<file path="src/rtl/fetch_queue.sv">
// fetch_queue: instruction-fetch front end with an in-order fetch queue.
// Issues word-aligned fetches to instruction memory. Requests are limited by
// credits: each outstanding request reserves a queue slot. Decode pops the head
// through a valid/ready handshake. A redirect flushes the queue and marks every
// in-flight response to be dropped.
// Optional feature: define FETCH_BYPASS_EN to forward a response straight to
// decode when the queue is empty and nothing is being dropped.
module fetch_queue #(
    parameter int unsigned DEPTH     = 4,
    parameter int unsigned MAX_OUTST = 2,
    parameter logic [31:0] RESET_PC  = 32'h0000_0000
) (
    input  logic        clk_i,
    input  logic        rst_n_i,
    output logic        imem_req_o,
    output logic [31:0] imem_addr_o,
    input  logic        imem_gnt_i,
    input  logic        imem_rvalid_i,
    input  logic [31:0] imem_rdata_i,
    output logic        instr_valid_o,
    output logic [31:0] instr_o,
    output logic [31:0] pc_o,
    output logic [6:0]  opcode_o,
    output logic [2:0]  funct3_o,
    output logic [6:0]  funct7_o,
    input  logic        decode_ready_i,
    input  logic        redirect_i,
    input  logic [31:0] redirect_pc_i
);
    localparam int unsigned AW = $clog2(DEPTH);
    localparam int unsigned CW = $clog2(DEPTH + 1);
    localparam int unsigned OW = $clog2(MAX_OUTST + 1);
    localparam int unsigned PW = (MAX_OUTST > 1) ? $clog2(MAX_OUTST) : 1;

    logic          run_q, run_d;
    logic [31:0]   fetch_pc_q, fetch_pc_d;
    logic [OW-1:0] outst_q, outst_d;
    logic [OW-1:0] drop_q, drop_d;
    logic [CW-1:0] count_q, count_d;
    logic [AW-1:0] rd_ptr_q, rd_ptr_d;
    logic [AW-1:0] wr_ptr_q, wr_ptr_d;
    logic [31:0]   q_instr_q [DEPTH];
    logic [31:0]   q_instr_d [DEPTH];
    logic [31:0]   q_pc_q [DEPTH];
    logic [31:0]   q_pc_d [DEPTH];
    logic [31:0]   pend_pc_q [MAX_OUTST];
    logic [31:0]   pend_pc_d [MAX_OUTST];
    logic [PW-1:0] pend_rd_q, pend_rd_d;
    logic [PW-1:0] pend_wr_q, pend_wr_d;

    logic        fire;
    logic        head_valid;
    logic        rsp_keep;
    logic        byp_active;
    logic        push;
    logic        pop_head;
    logic [31:0] used_w;

    function automatic logic [PW-1:0] pend_inc(input logic [PW-1:0] p);
        return (p == PW'(MAX_OUTST - 1)) ? '0 : p + PW'(1);
    endfunction

    // Request issue, handshake decode and the decode-facing head outputs.
    always_comb begin
        used_w      = 32'(count_q) + 32'(outst_q);
        imem_req_o  = run_q && !redirect_i && (32'(outst_q) < MAX_OUTST) && (used_w < DEPTH);
        imem_addr_o = fetch_pc_q;
        fire        = imem_req_o && imem_gnt_i;
        head_valid  = (count_q != '0);
        rsp_keep    = imem_rvalid_i && !redirect_i && (drop_q == '0);
`ifdef FETCH_BYPASS_EN
        byp_active  = rsp_keep && !head_valid;
`else
        byp_active  = 1'b0;
`endif
        instr_valid_o = head_valid || byp_active;
        if (byp_active) begin
            instr_o = imem_rdata_i;
            pc_o    = pend_pc_q[pend_rd_q];
        end else if (head_valid) begin
            instr_o = q_instr_q[rd_ptr_q];
            pc_o    = q_pc_q[rd_ptr_q];
        end else begin
            instr_o = 32'h0;
            pc_o    = 32'h0;
        end
        pop_head = head_valid && decode_ready_i;
        // A forwarded word taken by decode in the same cycle never lands in the queue.
        push     = rsp_keep && !(byp_active && decode_ready_i);
        opcode_o = instr_o[6:0];
        funct3_o = instr_o[14:12];
        funct7_o = instr_o[31:25];
    end

    // Next-state for fetch PC, credit counters, pending-PC FIFO and queue.
    always_comb begin
        run_d      = 1'b1;
        fetch_pc_d = fetch_pc_q;
        outst_d    = outst_q + OW'(fire) - OW'(imem_rvalid_i);
        drop_d     = drop_q;
        count_d    = count_q;
        rd_ptr_d   = rd_ptr_q;
        wr_ptr_d   = wr_ptr_q;
        q_instr_d  = q_instr_q;
        q_pc_d     = q_pc_q;
        pend_pc_d  = pend_pc_q;
        pend_rd_d  = pend_rd_q;
        pend_wr_d  = pend_wr_q;
        if (redirect_i) begin
            // Every request still in flight after this edge belongs to the old path.
            fetch_pc_d = redirect_pc_i & ~32'h3;
            drop_d     = outst_q + OW'(fire) - OW'(imem_rvalid_i);
            count_d    = '0;
            rd_ptr_d   = '0;
            wr_ptr_d   = '0;
            pend_rd_d  = '0;
            pend_wr_d  = '0;
        end else begin
            if (fire) begin
                fetch_pc_d           = fetch_pc_q + 32'd4;
                pend_pc_d[pend_wr_q] = fetch_pc_q;
                pend_wr_d            = pend_inc(pend_wr_q);
            end
            if (imem_rvalid_i) begin
                if (drop_q != '0) begin
                    drop_d = drop_q - OW'(1);
                end else begin
                    pend_rd_d = pend_inc(pend_rd_q);
                end
            end
            if (push) begin
                q_instr_d[wr_ptr_q] = imem_rdata_i;
                q_pc_d[wr_ptr_q]    = pend_pc_q[pend_rd_q];
                wr_ptr_d            = wr_ptr_q + AW'(1);
            end
            if (pop_head) begin
                rd_ptr_d = rd_ptr_q + AW'(1);
            end
            count_d = count_q + CW'(push) - CW'(pop_head);
        end
    end

    // State registers with asynchronous reset.
    always_ff @(posedge clk_i or negedge rst_n_i) begin
        if (!rst_n_i) begin
            run_q      <= 1'b0;
            fetch_pc_q <= RESET_PC;
            outst_q    <= '0;
            drop_q     <= '0;
            count_q    <= '0;
            rd_ptr_q   <= '0;
            wr_ptr_q   <= '0;
            pend_rd_q  <= '0;
            pend_wr_q  <= '0;
            for (int i = 0; i < int'(DEPTH); i++) begin
                q_instr_q[i] <= 32'h0;
                q_pc_q[i]    <= 32'h0;
            end
            for (int i = 0; i < int'(MAX_OUTST); i++) begin
                pend_pc_q[i] <= 32'h0;
            end
        end else begin
            run_q      <= run_d;
            fetch_pc_q <= fetch_pc_d;
            outst_q    <= outst_d;
            drop_q     <= drop_d;
            count_q    <= count_d;
            rd_ptr_q   <= rd_ptr_d;
            wr_ptr_q   <= wr_ptr_d;
            pend_rd_q  <= pend_rd_d;
            pend_wr_q  <= pend_wr_d;
            q_instr_q  <= q_instr_d;
            q_pc_q     <= q_pc_d;
            pend_pc_q  <= pend_pc_d;
        end
    end
endmodule
</file>
<file path="config.mk">
export PLATFORM = ihp-sg13g2
export DESIGN_NAME = fetch_queue
export DESIGN_NICKNAME = d
export VERILOG_FILES = /design/src/rtl/fetch_queue.sv
export SDC_FILE = /design/constraint.sdc
export NUM_CORES = 1
export LEC_CHECK = 0
export BUFFER_PORTS_ARGS = -buffer_cell sg13g2_buf_4
export CORE_AREA = 24 24 376 239
export DETAILED_ROUTE_END_ITERATION = 8
export DIE_AREA = 0 0 400 263
export PLACE_DENSITY = 0.58
export SYNTH_ARGS = -nofsm -noshare
export SYNTH_HDL_FRONTEND = slang
export SYNTH_SLANG_ARGS = --single-unit
</file>
<file path="constraint.sdc">
create_clock -name clk_i -period 2.35 [get_ports clk_i]
set_clock_uncertainty 0.05 [all_clocks]
set_input_delay 0.705 -clock clk_i [delete_from_list [all_inputs] [get_ports clk_i]]
set_output_delay 0.705 -clock clk_i [all_outputs]
set_load 0.005 [all_outputs]
</file>
==> flow_metrics.py <==
metrics = {
    "worst_setup_path": {
        "r2r-start": "imem_addr_o[4]",
        "crit_top_cell": "buf_4",
        "rr_worst_depth": 6,
        "cp_data_arrival_time_ns": 1.41,
        "required_ns": 1.59,
        "crit_end": "pc_o[2]",
        "reg2reg_slack_ns": 0.46,
        "critical-path-slowest-cell": "mux4_1",
        "cpPeakStageDelay_ns": 0.30,
        "r2r_end": "imem_addr_o[18]",
        "worst_setup_path_start_kind": "flop",
        "criticalPathCategory": "flop to output pin",
        "critPathLaunch": "rd_ptr_q[0]",
        "path_max_fanout": 8,
        "cp-end-kind": "output pin",
        "cp_cell_sequence": "buf_4 > buf_2 > mux4_1 > and2_1 > buf_4",
    },
    "finish": {
        "layout-drive-gt1-share": 0.174,
        "areaGrowthSynthToFinish_pct": 19.7,
        "antenna_cells": 0,
        "nNetsFinal": 1726,
        "final_area_sq_mm": 0.0354,
        "final_util": 0.475,
    },
    "synthesis": {
        "post-synth-top-area-cell": "dfrbpq_1",
        "ys_seq_area_frac": 0.584,
        "synth_area_leaders": "dfrbpq_1, mux2_1, mux4_1, o21ai_1, nand2_1",
        "synth_cell_type_count": 37,
        "synth_top_area_frac": 0.584,
        "synthCells": 1328,
        "ys_ff_latch": 352,
        "syn_area_per_cell_sq_um": 22.2,
        "yosys_warnings": 1,
        "synth_area_sq_mm": 0.0295,
    },
    "pwr": {
        "internal_power_mw": 16.4,
        "power_frac_comb": 0.185,
        "pwr-share-seq": 0.555,
        "clkPwrFrac": 0.260,
        "power.share.switching": 0.199,
        "power_mw": 20.5,
        "p_per_area_mw_per_mm2": 580,
        "irDropWorstVdd_uv": 8550,
        "switchingPower_mw": 4.08,
        "leakagePower_nw": 2720,
    },
    "floorplan": {
        "initial_utilization": 0.397,
        "fp.coreArea_sq_mm": 0.0745,
        "die_h_um": 263,
        "chipWidth_um": 400,
        "num_rows": 56,
        "dieArea_sq_mm": 0.105,
        "num_tap_cells": 0,
        "pin_count": 185,
    },
    "placement": {
        "hpwl_um": 45600,
        "place_congestion": 0.492,
        "placed_cell_area_sq_mm": 0.0328,
        "io_buffers": 178,
    },
    "global_routing": {
        "grt_pass1_vias": 12000,
        "grtUsageTotal": 0.0728,
        "antenna_found_initial": 0,
        "grt_remaining_overflow": 0,
        "grt_first_pass_wirelength_um": 90100,
        "grt_max_degree": 9,
    },
    "routing": {
        "wl_metal4_um": 319,
        "drtPass1Iterations": 4,
        "ant_nets": 0,
        "drcViolationCount": 0,
        "via_per_inst": 6.47,
        "wl_metal2_um": 29300,
        "wire_per_inst_um": 35.5,
        "wl_metal3_um": 29200,
        "num_vias": 10700,
        "routed_wl_um": 58800,
        "top_layer": "Metal4",
        "drt_iter0_drc": 458,
    },
    "sta": {
        "slew_headroom": 0.824,
        "fmax_ghz": 0.463,
        "fin_crit_sh": 0.919,
        "slew_violations": 0,
        "hold_viol": 0,
        "min_period_ns": 2.16,
        "setup_viol": 0,
        "setup-tns-final_ns": 0,
        "drv_fanout": 0,
        "hold-worst-slack_ns": 0.230,
        "tightest_slew_ns": 0.441,
        "rsz0062_at_grt": "no",
    },
    "clock_tree": {
        "cts.sinks": 352,
        "cts_buffers": 53,
        "cts_max_level": 3,
        "ctsRootBufferMaster": "buf_16",
        "cts_max_path_buffers": 3,
        "clk_pin_slew_ns": 0.02,
        "clk-insertion-delay-late_ns": 0.28,
        "postCtsHoldBufs": 0,
        "cts_tree": "built",
    },
    "hold_path": {
        "hp-class": "flop to flop",
    },
    "run_status": {
        "status": "completed",
    },
    "job": {
        "drv_cap": 0,
    },
}
-- cell usage in the layout, fill, tap and decap left out, types with 3 or more instances in the layout --
cell type,count
dfrbpq_1,352
mux2_1,186
buf_4,185
buf_1,175
nand2_1,133
o21ai_1,125
a21oi_1,70
and2_1,67
mux4_1,62
buf_16,57
nor2_1,45
nor2b_1,40
buf_2,37
nand3_1,22
nand4_1,16
xor2_1,16
xnor2_1,15
inv_1,11
and4_1,5
nor4_1,5
and3_1,5
tielo,4
nand2b_1,3
buf_8,3
-- cell usage after synthesis --
master and number:
and2_1 67, xnor2_1 15, a22oi_1 2, buf_1 87
nor2_1 45, buf_4 1, nor3_2 1, buf_16 1
nand3b_1 1, nor3_1 2, or4_1 1, buf_8 6
nand3_1 22, a21o_1 1, mux2_2 2, nor4_1 5
and3_1 5, o21ai_1 125, mux4_1 62, and4_1 5
tielo 1, nand2b_1 3, mux2_1 186, nor2b_1 40
xor2_1 16, inv_1 11, a221oi_1 2, nand2_2 1
nand4_1 16, nor2_2 1, buf_2 35, tiehi 1
nand2_1 133, a21oi_1 70, or3_1 2, nor4_2 2
dfrbpq_1 352
-- per-stage QoR --
| step | std cells | setup slack (ns) |
|---|---|---|
| 6_report | 1658 | 0.190 |
| 4_1_cts | 1658 | 0.0138 |
| 3_5_place_dp | 1601 | 0.239 |
| 3_3_place_gp | 1601 | 0.221 |
| 2_1_floorplan | 1331 | 0.427 |
| 5_1_grt | 1658 | 0.00840 |
-- worst min path at each step --
stage,from,end,slack [ns],depth (start not counted)
6_report,q_pc_q[116],q_pc_q[116],0.23,2
2_1_floorplan,q_pc_q[66],q_pc_q[66],0.21,2
5_1_grt,q_pc_q[91],q_pc_q[91],0.24,2
4_1_cts,q_pc_q[124],q_pc_q[124],0.23,2
3_5_place_dp,q_pc_q[26],q_pc_q[26],0.23,2
3_3_place_gp,q_pc_q[73],q_pc_q[73],0.22,2
-- logic make-up after synthesis --
group | synth area share
AO/OA/AOI/OAI | 0.0620
XOR/XNOR | 0.0152
buffers and inverters | 0.0410
flip-flops | 0.584
multiplexers | 0.196
other | 0.000491
AND/OR/NAND/NOR | 0.102
-- registers in the layout (all words and copies together) (netlist names) --
signal       cells
q_instr_q      128
q_pc_q         120
pend_pc_q       60
imem_addr_o     30
count_q          3
drop_q           2
outst_q          2
rd_ptr_q         2
wr_ptr_q         2
pend_rd_q        1
pend_wr_q        1
run_q            1
-- critical path: cells and delay by family, from the launching register on --
kind                   cells  cell delay [ns]
buffers and inverters      3             0.46
multiplexers               1             0.30
flip-flops                 1             0.27
AND/OR/NAND/NOR            1             0.10
-- power groups by stage --
stage	Sequential, mW	Combinational [mW]	Clock (mW)
global route	11.5	4.19	5.59
CTS	11.4	3.86	5.37
global placement	11.4	3.78	0
finish	11.4	3.79	5.32
detailed placement	11.5	3.84	0
floorplan	11.2	2.61	0
-- metal layers --
| metal | vias to the layer above | track usage |
|---|---|---|
| Metal2 | 5023 | 0.161 |
| Metal5 | - | 0 |
| Metal3 | 53 | 0.132 |
| Metal1 | 5645 | - |
| Metal4 | 0 | 0 |
-- repair_timing --
item	CTS	global route
setup buffers	0	0
gates resized for setup	0	5
endpoints found under the setup margin	0	25
-- cell type report --
cell class / instances / area (sq um)
repair buffers: 400 / 4360
inverters: 11 / 59.9
clock buffers: 57 / 2590
tie cells: 5 / 36.3
flip-flops and latches: 352 / 17200
fillers: 4107 / 39100
multi-input cells: 833 / 11100
Power figures use the tool's default switching activity.
